**config.mk**
```make
export PLATFORM = asap7
export DESIGN_NAME = mem_arbiter
export DESIGN_NICKNAME = d
export VERILOG_FILES = /design/src/rtl/mem_arbiter.sv
export SDC_FILE = /design/constraint.sdc
export NUM_CORES = 1
export LEC_CHECK = 0
export ABC_CLOCK_PERIOD_IN_PS = 410
export BUFFER_PORTS_ARGS = -buffer_cell BUFx2_ASAP7_75t_R
export CORE_AREA = 2 2 15.3 15.5
export CORNER = TC
export CTS_CLUSTER_SIZE = 10
export DETAILED_ROUTE_END_ITERATION = 7
export DIE_AREA = 0 0 17.3 17.5
export REMOVE_ABC_BUFFERS = 1
export SYNTH_ARGS = -nofsm -noshare
export SYNTH_HDL_FRONTEND = slang
export SYNTH_SLANG_ARGS = --single-unit
```
**constraint.sdc**
```tcl
# times in ps, capacitances in fF
create_clock -name clk -period 410 [get_ports clk]
set_clock_uncertainty 10 [all_clocks]
set_input_delay 20.5 -clock clk [delete_from_list [all_inputs] [get_ports clk]]
set_output_delay 20.5 -clock clk [all_outputs]
set_load 5 [all_outputs]
```
**src/rtl/mem_arbiter.sv**
```systemverilog
//------------------------------------------------------------------------------
// mem_arbiter
//
// Purpose:
//   Shares one single-port synchronous Memory between an instruction-fetch
//   port (read only) and a data port (read/write). Each granted request
//   runs a fixed three-state sequence IDLE -> ACCESS -> RESP -> IDLE, and
//   the requester's done pulse is issued in the cycle after RESP.
//
//   Timing of one transaction (grant taken at posedge N):
//     cycle after N   : ACCESS, mem_read or mem_write high for this cycle
//     cycle after N+1 : RESP, Memory presents the registered mem_data
//     cycle after N+2 : IDLE, done pulse high, rdata valid (reads)
//
//   The cycle in which a done pulse is high is a turnaround cycle: no new
//   grant is taken in it. This keeps a requester that still holds its
//   request from being re-granted on a stale request, and it lets a tie
//   that persists across back-to-back transactions be resolved by the tie
//   policy instead of by whichever port happens to be done.
//
// Configuration:
//   MEM_ARB_RR_EN  defined   : round-robin on a tie (grant the port not
//                              granted last; last-grant updated on every
//                              grant, reset value = data port).
//                  undefined : fixed priority, the data port wins a tie.
//
// Parameters:
//   AW  address width (word index, passed through unchanged)
//   DW  data width
//
// Ports:
//   clk        single clock, all state changes on posedge
//   rst_n      synchronous active-low reset
//   i_req      fetch request, held until i_done
//   i_addr     fetch address
//   i_done     one-cycle pulse, fetch complete (rdata valid)
//   d_req      data request, held until d_done
//   d_we       data write enable (1 = write)
//   d_addr     data address
//   d_wdata    data write value
//   d_done     one-cycle pulse, data access complete
//   rdata      read data shared by both ports
//   busy       high whenever the arbiter is not in IDLE
//   mem_addr   Memory address
//   mem_wdata  Memory write data
//   mem_read   Memory read strobe (ACCESS cycle only)
//   mem_write  Memory write strobe (ACCESS cycle only)
//   mem_data   Memory read data, registered one edge after mem_read
//------------------------------------------------------------------------------
`default_nettype none

module mem_arbiter #(
   parameter int AW = 32,
   parameter int DW = 32
) (
   input  logic          clk,
   input  logic          rst_n,
   input  logic          i_req,
   input  logic [AW-1:0] i_addr,
   output logic          i_done,
   input  logic          d_req,
   input  logic          d_we,
   input  logic [AW-1:0] d_addr,
   input  logic [DW-1:0] d_wdata,
   output logic          d_done,
   output logic [DW-1:0] rdata,
   output logic          busy,
   output logic [AW-1:0] mem_addr,
   output logic [DW-1:0] mem_wdata,
   output logic          mem_read,
   output logic          mem_write,
   input  logic [DW-1:0] mem_data
);

   typedef enum logic [1:0] {
      ST_IDLE   = 2'b00,
      ST_ACCESS = 2'b01,
      ST_RESP   = 2'b10
   } state_t;

   state_t          state_r;
   logic [AW-1:0]   addr_r;
   logic [DW-1:0]   wdata_r;
   logic            we_r;
   logic            port_d_r;      // 1 = data port owns the transaction
   logic            i_done_r;
   logic            d_done_r;
   logic [DW-1:0]   rdata_r;
   logic            busy_r;
   logic            mem_read_r;
   logic            mem_write_r;
`ifdef MEM_ARB_RR_EN
   logic            last_d_r;      // 1 = data port was granted last
`endif

   logic            turnaround_s;
   logic            i_elig_s;
   logic            d_elig_s;
   logic            grant_v_s;
   logic            grant_d_s;
   logic [AW-1:0]   sel_addr_s;
   logic [DW-1:0]   sel_wdata_s;
   logic            sel_we_s;

   // Tie policy: returns 1 when the data port is to be granted.
`ifdef MEM_ARB_RR_EN
   function automatic logic pick_data(input logic i_e, input logic d_e,
                                      input logic last_d);
      logic pick;
      if (i_e && d_e) begin
         pick = ~last_d;
      end else if (d_e) begin
         pick = 1'b1;
      end else begin
         pick = 1'b0;
      end
      return pick;
   endfunction
`else
   function automatic logic pick_data(input logic i_e, input logic d_e);
      logic pick;
      if (d_e) begin
         pick = 1'b1;
      end else if (i_e) begin
         pick = 1'b0;
      end else begin
         pick = 1'b0;
      end
      return pick;
   endfunction
`endif

   // Eligibility, winner selection and the winner's request fields.
   always_comb begin
      turnaround_s = i_done_r | d_done_r;
      i_elig_s     = i_req & ~turnaround_s;
      d_elig_s     = d_req & ~turnaround_s;
      grant_v_s    = i_elig_s | d_elig_s;
`ifdef MEM_ARB_RR_EN
      grant_d_s    = pick_data(i_elig_s, d_elig_s, last_d_r);
`else
      grant_d_s    = pick_data(i_elig_s, d_elig_s);
`endif
      sel_addr_s   = '0;
      sel_wdata_s  = '0;
      sel_we_s     = 1'b0;
      if (grant_d_s) begin
         sel_addr_s  = d_addr;
         sel_wdata_s = d_wdata;
         sel_we_s    = d_we;
      end else begin
         // The fetch port can only read.
         sel_addr_s  = i_addr;
         sel_wdata_s = '0;
         sel_we_s    = 1'b0;
      end
   end

   // Arbiter FSM with all outputs registered.
   always_ff @(posedge clk) begin
      if (!rst_n) begin
         state_r     <= ST_IDLE;
         addr_r      <= '0;
         wdata_r     <= '0;
         we_r        <= 1'b0;
         port_d_r    <= 1'b0;
         i_done_r    <= 1'b0;
         d_done_r    <= 1'b0;
         rdata_r     <= '0;
         busy_r      <= 1'b0;
         mem_read_r  <= 1'b0;
         mem_write_r <= 1'b0;
`ifdef MEM_ARB_RR_EN
         last_d_r    <= 1'b1;
`endif
      end else begin
         // Done pulses last exactly one cycle.
         i_done_r <= 1'b0;
         d_done_r <= 1'b0;
         case (state_r)
            ST_IDLE: begin
               if (grant_v_s) begin
                  addr_r      <= sel_addr_s;
                  wdata_r     <= sel_wdata_s;
                  we_r        <= sel_we_s;
                  port_d_r    <= grant_d_s;
                  mem_read_r  <= ~sel_we_s;
                  mem_write_r <= sel_we_s;
                  busy_r      <= 1'b1;
                  state_r     <= ST_ACCESS;
`ifdef MEM_ARB_RR_EN
                  last_d_r    <= grant_d_s;
`endif
               end else begin
                  mem_read_r  <= 1'b0;
                  mem_write_r <= 1'b0;
                  busy_r      <= 1'b0;
                  state_r     <= ST_IDLE;
               end
            end
            ST_ACCESS: begin
               // The strobe is only ever one cycle wide.
               mem_read_r  <= 1'b0;
               mem_write_r <= 1'b0;
               busy_r      <= 1'b1;
               state_r     <= ST_RESP;
            end
            ST_RESP: begin
               // mem_data now holds the word registered by Memory.
               if (!we_r) begin
                  rdata_r <= mem_data;
               end else begin
                  rdata_r <= rdata_r;
               end
               if (port_d_r) begin
                  d_done_r <= 1'b1;
               end else begin
                  i_done_r <= 1'b1;
               end
               mem_read_r  <= 1'b0;
               mem_write_r <= 1'b0;
               busy_r      <= 1'b0;
               state_r     <= ST_IDLE;
            end
            default: begin
               mem_read_r  <= 1'b0;
               mem_write_r <= 1'b0;
               busy_r      <= 1'b0;
               state_r     <= ST_IDLE;
            end
         endcase
      end
   end

   assign i_done    = i_done_r;
   assign d_done    = d_done_r;
   assign rdata     = rdata_r;
   assign busy      = busy_r;
   assign mem_addr  = addr_r;
   assign mem_wdata = wdata_r;
   assign mem_read  = mem_read_r;
   assign mem_write = mem_write_r;

endmodule

`default_nettype wire

```
Yosys cells after proc, flatten, opt, wreduce, memory -nomap -nowiden
Cells that the tools add are included.

Reduce and logical (&&, ||, !) cells: 5. Muxes and demuxes: 10. Bitwise operators: 7. Equal/unequal tests: 2.

Operator list (count): two-way mux 32 bit (2); two-way mux 1 bit (6); AND reduction 2 bit (3); case mux 2 bit (2 select lines) (1); NOT 1 bit (3); AND reduction 3 bit (1); bitwise AND 1 bit (2); == test 2 x 1 -> 1 bit, second input constant (1); == test 2 bit, second input constant (1); zero test 2 bit (1); OR 1 bit (2); case mux 1 bit (2 select lines) (1).

Register bits after elaboration: 105. Input bits: 133.

Depth between registers and ports, before layout
Gate-level depths: netlist of run 1.

Depth in word-level cells: 6. Depth in mapped cells: 5. Depth with buffers taken out: 3.

Worst setup path before layout of run 1
Ideal clock, no wire load.

Kind: register -> register. Start point: reg state_r[1]. End point: reg addr_r[0] (netlist: mem_addr[0]). Arrival time: 209.3 ps. Library setup time: 19.6 ps. Cell stages (with the launch flop): 6. Path slack: 171.1 ps. Cells stage by stage: DFFHQNx1 -> AND4x2 -> AND3x1 -> BUFx6f -> BUFx6f -> AO22x2.

Longest elaborated chain between the ends: 2.

RTL lines: from (decl) (RTL line 81) `state_t state_r;`; from (signal assigned) (RTL line 162) `state_r <= ST_IDLE;`; from (signal assigned) (RTL line 190) `state_r <= ST_ACCESS;`; from (signal assigned) (RTL line 198) `state_r <= ST_IDLE;`; zero test 2 bit (RTL line 180) `case (state_r)`; AND reduction 2 bit (no line); to (signal assigned) (RTL line 183) `addr_r <= sel_addr_s;`; to (decl) (RTL line 82) `logic [AW-1:0] addr_r;`.

No other way between the ends. A chain may end at the register's enable or synchronous reset.

Final worst setup path of run 1
Start point: reg d_done_r (netlist: d_done). End point: reg addr_r[12] (netlist: mem_addr[12]).

Longest elaborated chain between the ends: 5.

RTL lines: from (decl) (RTL line 87) `logic d_done_r;`; from (signal assigned) (RTL line 168) `d_done_r <= 1'b0;`; from (signal assigned) (RTL line 179) `d_done_r <= 1'b0;`; from (signal assigned) (RTL line 216) `d_done_r <= 1'b1;`; OR 1 bit (*) (RTL line 135) `turnaround_s = i_done_r | d_done_r;`; NOT 1 bit (*) (RTL line 136, 137); bitwise AND 1 bit (on tied branches) (RTL line 137, 136); two-way mux 1 bit or OR 1 bit (tied branches) (RTL line 122, 138); two-way mux 32 bit or AND reduction 2 bit (tied branches).

Mark *: on every way between the ends. The rest lies on a longest branch, timed or not.

==> results of run 1 <==
## worst min-delay path, cell delays in order
cell and delay (ps):
BUFx2 15, BUFx2 20, INVx1 13, AOI211x1 11
AO21x1 18
## layout make-up
class                      count  area (um2)  area share, %
multi-input combinational    177        21.7           22.0
clock inverter                 2       0.146          0.148
sequential                   105        30.6           31.0
clock buffer                  14        2.00           2.02
tap                           98        2.86           2.89
inverter                     108        4.72           4.78
timing repair buffer         502        36.7           37.2
## cells by family after synthesis
| family | after synthesis | share of synthesized area (%) |
|---|---|---|
| compound gates | 132 | 28.5 |
| buf+inv | 147 | 13.6 |
| flops | 105 | 50.5 |
| simple gates | 45 | 7.39 |
## per-stage QoR
step / instance area (um2) / hold WS, ps / util [%] / setup WS, ps
global route: 98.8 / 1.21 / 56.5 / 84.8
floorplan: 57.1 / 14.5 / - / 15.3
global placement: 77.4 / 38.4 / 44.2 / 140
finish: 98.8 / 4.47 / 56.5 / 93.3
detailed placement: 77.4 / 38.7 / 44.2 / 135
CTS: 90.6 / -21.8 / 51.7 / 103
## cells in the mapped netlist
library cell,count,area share (%)
DFFHQNx1,105,51
INVx1,108,7.8
AOI21x1,1,0.19
OR2x2,2,0.29
AND4x1,3,0.51
OR4x1,32,5.4
OA211x2,32,6.2
BUFx2,29,3.5
BUFx6f,6,1.4
AOI211x1,1,0.29
BUFx3,3,0.43
AO32x1,33,6.4
AND3x1,4,0.58
AO21x1,1,0.14
AO22x1,2,0.43
AND2x2,3,0.43
AO22x2,30,7.2
AND4x2,1,0.19
BUFx12f,1,0.43
OA22x2,32,7.7
## routing by layer
layer / part of all wire [%] / vias to the layer above / GRT usage [%]
M5: 8.6 / 0 / 4.75
M6: 0 / 0 / 0
M4: 11 / 142 / 3.74
M1: - / 2462 / -
M7: 0 / - / 0
M2: 36 / 3219 / 15.0
M3: 44 / 473 / 13.4
## registers in the layout, summed over array words and instances (netlist names)
| register | count |
|---|---|
| mem_write | 1 |
| port_d_r | 1 |
| mem_read | 1 |
| rdata | 32 |
| d_done | 1 |
| mem_wdata | 32 |
| we_r | 1 |
| busy | 1 |
| i_done | 1 |
| mem_addr | 32 |
| state_r | 2 |
## path summary, 6_finish.rpt
path,start,to,slack (ps)
max reg2reg,d_done,mem_addr[12],93
min reg2reg,port_d_r,i_done,46
min,rst_n,we_r,4
max,d_done,mem_addr[12],93
## power groups by stage
| stage | registers, mW | logic [mW] | clock network (mW) |
|---|---|---|---|
| floorplan | 0.361 | 0.112 | 0 |
| global route | 0.348 | 0.243 | 0.208 |
| detailed placement | 0.361 | 0.179 | 0 |
| finish | 0.347 | 0.234 | 0.197 |
| global placement | 0.361 | 0.178 | 0 |
| CTS | 0.347 | 0.209 | 0.200 |
## repair_timing
| item | in CTS | in global routing |
|---|---|---|
| hold endpoints to repair | 102 | 53 |
| hold buffers | 151 | 113 |
| setup buffers | 0 | 0 |
==> flow_summary.ini, run 1 <==
[outcome]
status = finished, final reports clean

[power]
p_seq_share_pct = 44.7
ir_drop_mv = 2.51
p_sw_mw = 0.229
pwr-share-clk_pct = 25.3
finalPower_mw = 0.778
swShare_pct = 29.5
pwr-share-comb_pct = 30.0
cellPowerDensity_nw_per_um2 = 7870
leakage_nw = 90.0
p_int_mw = 0.549

[place]
placed_cells = 726
dp_hpwl_um = 1350
gp_congestion = 0.550
port_buffers = 233

[timing]
tightestPinTransition_ps = 232
min_period_over_period_pct = 77.2
maxSlewHeadroom_pct = 27.5
finalHoldViolCount = 0
setup_viol = 0
fmax_mhz = 3160
finalSetupTns_ps = 0
min_period_ps = 317
drv_slew = 0
rsz0062_at_grt = false

[layout]
fin_cells = 1006
final_cell_mix = 497 x BUFx2, 108 x INVx1, 105 x DFFHQNx1
n_fill_cell = 819
syn2layout_area_growth_pct = 63.1
final_common_cell = BUFx2
antenna_cells = 0
nets = 1036
layout-drive-gt1-share_pct = 68.1

[clocking]
cts_root_buffer = BUFx4
clock-sinks = 105
clock_path_buffers = 2
htreeDepth = 3
clkTransAtPathRegs_ps = 29
post_cts_resized = 0
worstSkewPairLatency_ps = 66
cts_buffers = 9
cts_tree = done

[synthesis]
syn-cell-area_um2 = 60.6
ys_seq_elements = 105
syn_inst = 429
ys_seq_area_share_pct = 50.5
avgSynthCellArea_um2 = 0.141
yosysWarnings = 1
synth_cell_types = 20

[global_route]
grt_overflow = 0
grt_pass1_vias = 5360
grt_max_degree = 69
grt_pass1_wl_um = 2860
grt_util_all_layers_pct = 7.45

[setup_path]
critPathRequiredTime_ps = 456
crit_cells = 5
cpMaxStageDelayCell = AND3x1
worstSetupPathType = reg -> reg
crit_chain = AND3x1 -> OA22x2 -> BUFx2 -> AO22x1 -> BUFx2
crit_path_end_kind = register
slowest_delay_ps = 112
start_kind = register
crit_top_cell = BUFx2
critPathBufInv = 2
worstPathArrival_ps = 363
crit_family = simple AND/OR/NAND/NOR gates
worstPathMaxFanout = 32
rr_worst_depth = 5

[drt]
drc = 0
wl_m3_um = 926
wire_per_inst_um = 2.07
wl_m4_um = 235
wl_m2_um = 739
vias_per_cell = 6.26
dr_total_vias = 6296
drt_iter0_drc = 101
routed_wl_um = 2080
ant_nets = 0
first_pass_iters = 4

[floorplan]
core_um2 = 175
die_x_um = 17.3
die_h_um = 17.5
io_pins = 234
num_rows = 49
initial_core_util_pct = 34.6
dieArea_um2 = 303

[worst_hold_path]
hold_class = in -> reg
hold_depth = 5

[flow_run]
max_cap_violations = 0
Power figures use the tool's default switching activity.
==> run 2: changes to the inputs <==
- ABC_AREA: unset -> 1
- ABC_CLOCK_PERIOD_IN_PS: 410 -> 305
- CORE_AREA: 2 2 15.3 15.5 -> 2 2 17.6 17.8
- DIE_AREA: 0 0 17.3 17.5 -> 0 0 19.6 19.8
- clock period: 410 -> 305 ps (I/O delays scaled with it)
==> flow_summary.ini, run 2 <==
[setup_path]
crit_path_end_kind = register
worstSetupPathType = reg -> reg
critPathRequiredTime_ps = 351
worstPathMaxFanout = 32
worstPathArrival_ps = 339
start_kind = register

[timing]
maxSlewHeadroom_pct = 50.6
tightestPinTransition_ps = 158
min_period_over_period_pct = 96.1
setup_viol = 0
finalHoldViolCount = 0
drv_slew = 0
timing.final.ws_setup_ps = 11.7
rsz0062_at_grt = false
fmax_mhz = 3410
min_period_ps = 293

[layout]
n_fill_cell = 1231
layout-drive-gt1-share_pct = 56.7
final_common_cell = BUFx2
antenna_cells = 0
nets = 1324
fin_cells = 1310
syn2layout_area_growth_pct = 54.4
final_cell_mix = 573 x BUFx2, 136 x INVx1, 105 x DFFHQNx1

[clocking]
hold_buffers = 195
cts_setup_buffers = 0
clkTransAtPathRegs_ps = 32
cts_root_buffer = BUFx4
htreeDepth = 3
clock_path_buffers = 2
clock-sinks = 105
cts_buffers = 9
cts_tree = done
worstSkewPairLatency_ps = 66
post_cts_resized = 0

[place]
gp_congestion = 0.542
dp_slack_ps = 39.7
placed_cells = 954
port_buffers = 233
dp_hpwl_um = 1620

[global_route]
grt_pass1_vias = 6380
grt_overflow = 0
grt_util_all_layers_pct = 6.74
grt_pass1_wl_um = 3370
grt_max_degree = 37

[synthesis]
avgSynthCellArea_um2 = 0.132
syn-cell-area_um2 = 83.5
yosys.area.top_type = DFFHQNx1
synth.top_cell.area_share_pct = 36.7
yosysWarnings = 1
ys_seq_elements = 105
syn_inst = 632
async_flop_share_pct = 0
synth_common_cells = 137 x INVx1, 105 x DFFHQNx1, 99 x OAI21x1
synth_cell_types = 21
ys.flop_type = DFFHQNx1
synth.most_common_cell = INVx1
ys_seq_area_share_pct = 36.7
yosys-top-cells-area = DFFHQNx1 37%, OAI21x1 14%, AOI21x1 14%

[flow_run]
max_cap_violations = 0

[drt]
first_pass_iters = 3
vias_per_cell = 5.61
drt_iter0_drc = 126
routed_wl_um = 2290
ant_nets = 0
drc = 0
dr_total_vias = 7355
wire_per_inst_um = 1.75

[power]
ir_drop_mv = 3.24
finalPower_mw = 1.21
cellPowerDensity_nw_per_um2 = 9420
leakage_nw = 109

[floorplan]
core_um2 = 239
dieArea_um2 = 388
num_rows = 57
initial_core_util_pct = 35.0
io_pins = 234
die_x_um = 19.6
die_h_um = 19.8

[worst_hold_path]
hold_class = in -> reg

[outcome]
status = finished, final reports clean
-- run 2: cell count changes in the layout (fill, tap and decap cells not counted), moves of 33 or more --
cell	previous run	this run
OAI21x1	0	99
AOI21x1	1	97
BUFx2	497	573
NOR2x2	0	61
NOR2x1	0	40
AO32x1	33	0
NAND3x1	0	33
-- run 2: cell type report --
type / instances / area (um2) / area share, %
timing repair buffer: 590 / 44.0 / 34.1
clock inverter: 1 / 0.102 / 0.0792
multi-input combinational: 345 / 42.5 / 33.0
inverter: 140 / 6.18 / 4.80
tap: 114 / 3.32 / 2.58
clock buffer: 15 / 2.16 / 1.67
sequential: 105 / 30.6 / 23.8
-- run 2: final timing paths --
path | start | endpoint | slack [ps] | depth (start not counted)
max | d_done | mem_addr[11] | 12 | 7
min | mem_data[13] | rdata[13] | 3 | 6
max reg2reg | d_done | mem_addr[11] | 12 | 7
min reg2reg | rdata[22] | rdata[22] | 41 | 1
-- run 2: power breakdown --
group / total (mW) / switching, mW / internal, mW
Combinational: 0.465 / 0.273 / 0.192
Sequential: 0.471 / 0.0144 / 0.457
Clock: 0.277 / 0.139 / 0.138
Total: 1.21 / 0.427 / 0.787
-- run 2: kinds of logic (layout without fill, tap and decap cells) --
family / Yosys count / count (layout) / share of synthesized area, %
AO/OA/AOI/OAI: 197 / 197 / 27.5
buffers and inverters: 182 / 746 / 12.4
AND/OR/NAND/NOR: 148 / 148 / 23.4
flip-flops: 105 / 105 / 36.7
-- run 2: metal layers --
metal | GRT usage [%] | wire [um] | vias up
M1 | - | - | 3069
M2 | 13.8 | 773 | 3745
M3 | 12.3 | 1040 | 395
M4 | 4.11 | 301 | 144
M5 | 3.11 | 179 | 2
M6 | 0 | 0 | 0
M7 | 0 | 0 | -
-- run 2: per-stage QoR --
stage	hold WS, ps	setup TNS, ps	cell area (um2)	util (%)
2_1_floorplan	5.71	-4520	79.3	-
3_3_place_gp	31.6	0	102	42.7
3_5_place_dp	31.8	0	102	42.7
4_1_cts	-40.1	0	118	49.6
5_1_grt	0.551	0	129	54.0
6_report	3.48	0	129	54.0
-- run 2: worst max-delay path: stages, from the launching register on --
cell      delay [ps]
DFFHQNx1          71
NAND2x2           34
INVx2             21
NAND3x2           19
BUFx10            38
NOR2x1            30
NOR2x1            15
BUFx2             19
==> run 3: changes to the inputs <==
- PLACE_DENSITY_LB_ADDON: unset -> 0.12
==> flow_summary.ini, run 3 (synthesis results as in run 2) <==
[drt]
first_pass_iters = 2
ant_nets = 0
wl_m3_um = 1020
wire_per_inst_um = 1.72
drt_iter0_drc = 74
vias_per_cell = 5.55
wl_m2_um = 820
drc = 0
wl_m4_um = 292
routed_wl_um = 2270
dr_total_vias = 7327

[clocking]
post_cts_resized = 0
cts_tree = done
clock-sinks = 105
htreeDepth = 3
cts_root_buffer = BUFx4
worstSkewPairLatency_ps = 67
cts_buffers = 9
clkTransAtPathRegs_ps = 34
clock_path_buffers = 2

[global_route]
grt_pass1_wl_um = 3460
grt_overflow = 0
grt_pass1_vias = 6660
busiest_layer = M2
grt_util_all_layers_pct = 6.87
globalRoutem2Util_pct = 14.6
grt_max_degree = 71
grt_util_m3_pct = 12.8
m4_usage_pct = 4.08

[setup_path]
regToRegSetupSlack_ps = 13
start_kind = register
slowest_delay_ps = 75
startpoint = state_r[1]
crit_path_end_kind = register
critPathRequiredTime_ps = 353
crit_chain = NOR2x1 -> NAND2x2 -> BUFx6f -> OAI21x1 -> BUFx2 -> AOI21x1 -> BUFx2
worstPathArrival_ps = 340
reg2reg_from = state_r[1]
worstPathMaxFanout = 37
crit_top_cell = BUFx2
cpMaxStageDelayCell = DFFHQNx1
worstSetupPathType = reg -> reg

[outcome]
status = finished, final reports clean

[layout]
fin_area_um2 = 130
multi_input_area_um2 = 42.5
final_cell_mix = 582 x BUFx2, 136 x INVx1, 105 x DFFHQNx1
n_fill_cell = 1265
layout-drive-gt1-share_pct = 57.1
nets = 1335
regArea_um2 = 30.6
antenna_cells = 0
syn2layout_area_growth_pct = 55.2
final_common_cell = BUFx2

[power]
leakage_nw = 109
ir_drop_mv = 3.22
cellPowerDensity_nw_per_um2 = 8990

[floorplan]
dieArea_um2 = 388
die_x_um = 19.6
io_pins = 234
die_h_um = 19.8
core_um2 = 239
initial_core_util_pct = 35.0
num_rows = 57

[timing]
drv_slew = 0
min_period_over_period_pct = 95.7
finalHoldViolCount = 0
min_period_ps = 292
maxSlewHeadroom_pct = 42.4
finalSetupTns_ps = 0
fmax_mhz = 3430
setup_viol = 0
rsz0062_at_grt = false
tightestPinTransition_ps = 184

[flow_run]
max_cap_violations = 0

[place]
port_buffers = 233
gp_congestion = 0.514
dp_hpwl_um = 1670
placed_area_um2 = 102

[worst_hold_path]
hold_class = in -> reg
min_from = d_addr[26]
==> run 3: changes by cell type in the layout (fill, tap and decap cells not counted), sizes merged <==
cell,delta
BUF,+6
INV,+3
CKINVDC,+2
==> run 3: through the flow <==
stage | power, mW | instances | hold slack (ps) | setup slack, ps | util [%]
2_1_floorplan | 0.756 | 590 | 5.71 | -125 | -
3_3_place_gp | 0.868 | 954 | 31.4 | 49.6 | 42.7
3_5_place_dp | 0.870 | 954 | 32.0 | 45.1 | 42.7
4_1_cts | 1.13 | 1167 | -41.0 | 18.5 | 49.6
5_1_grt | 1.21 | 1321 | 0.0936 | 3.33 | 54.3
6_report | 1.16 | 1321 | 3.91 | 13.1 | 54.3
==> run 3: path summary, 6_finish.rpt <==
| path | end | cells after the start |
|---|---|---|
| worst max-delay path | rdata[10] | 7 |
| worst min-delay path | mem_addr[26] | 7 |
| worst max register to register | rdata[10] | 7 |
| worst min register to register | rdata[31] | 1 |
==> run 3: layout make-up <==
cell class                      count  area share, %
Multi-Input combinational cell    345           32.8
Timing Repair Buffer              601           34.6
Clock inverter                      6          0.788
Tap cell                          114           2.57
Clock buffer                       10          0.799
Inverter                          140           4.77
Sequential cell                   105           23.6
==> run 3: power breakdown <==
group / switching [mW] / internal [mW] / leakage (nW)
clock: 0.152 / 0.0723 / 1.94
combinational: 0.274 / 0.195 / 83.9
sequential: 0.0143 / 0.457 / 23.5
total: 0.440 / 0.725 / 109
==> run 3: worst max-delay path: cells and delay by family, from the launching register on <==
family / cells / cell delay, ps
DFF: 1 / 75
buffers and inverters: 3 / 84
AOI/OAI and AO/OA: 2 / 31
and+or+nand+nor: 2 / 57
==> run 3: layer usage <==
layer	vias up	share of wire (%)
M3	386	45
M2	3729	36
M6	0	0
M5	0	6.3
M7	-	0
M1	3091	-
M4	121	13
==> run 3: repair_timing <==
action,CTS,global route
hold buffers,197,153
hold endpoints to repair,100,50
setup endpoints to repair,0,4
setup buffers,0,1
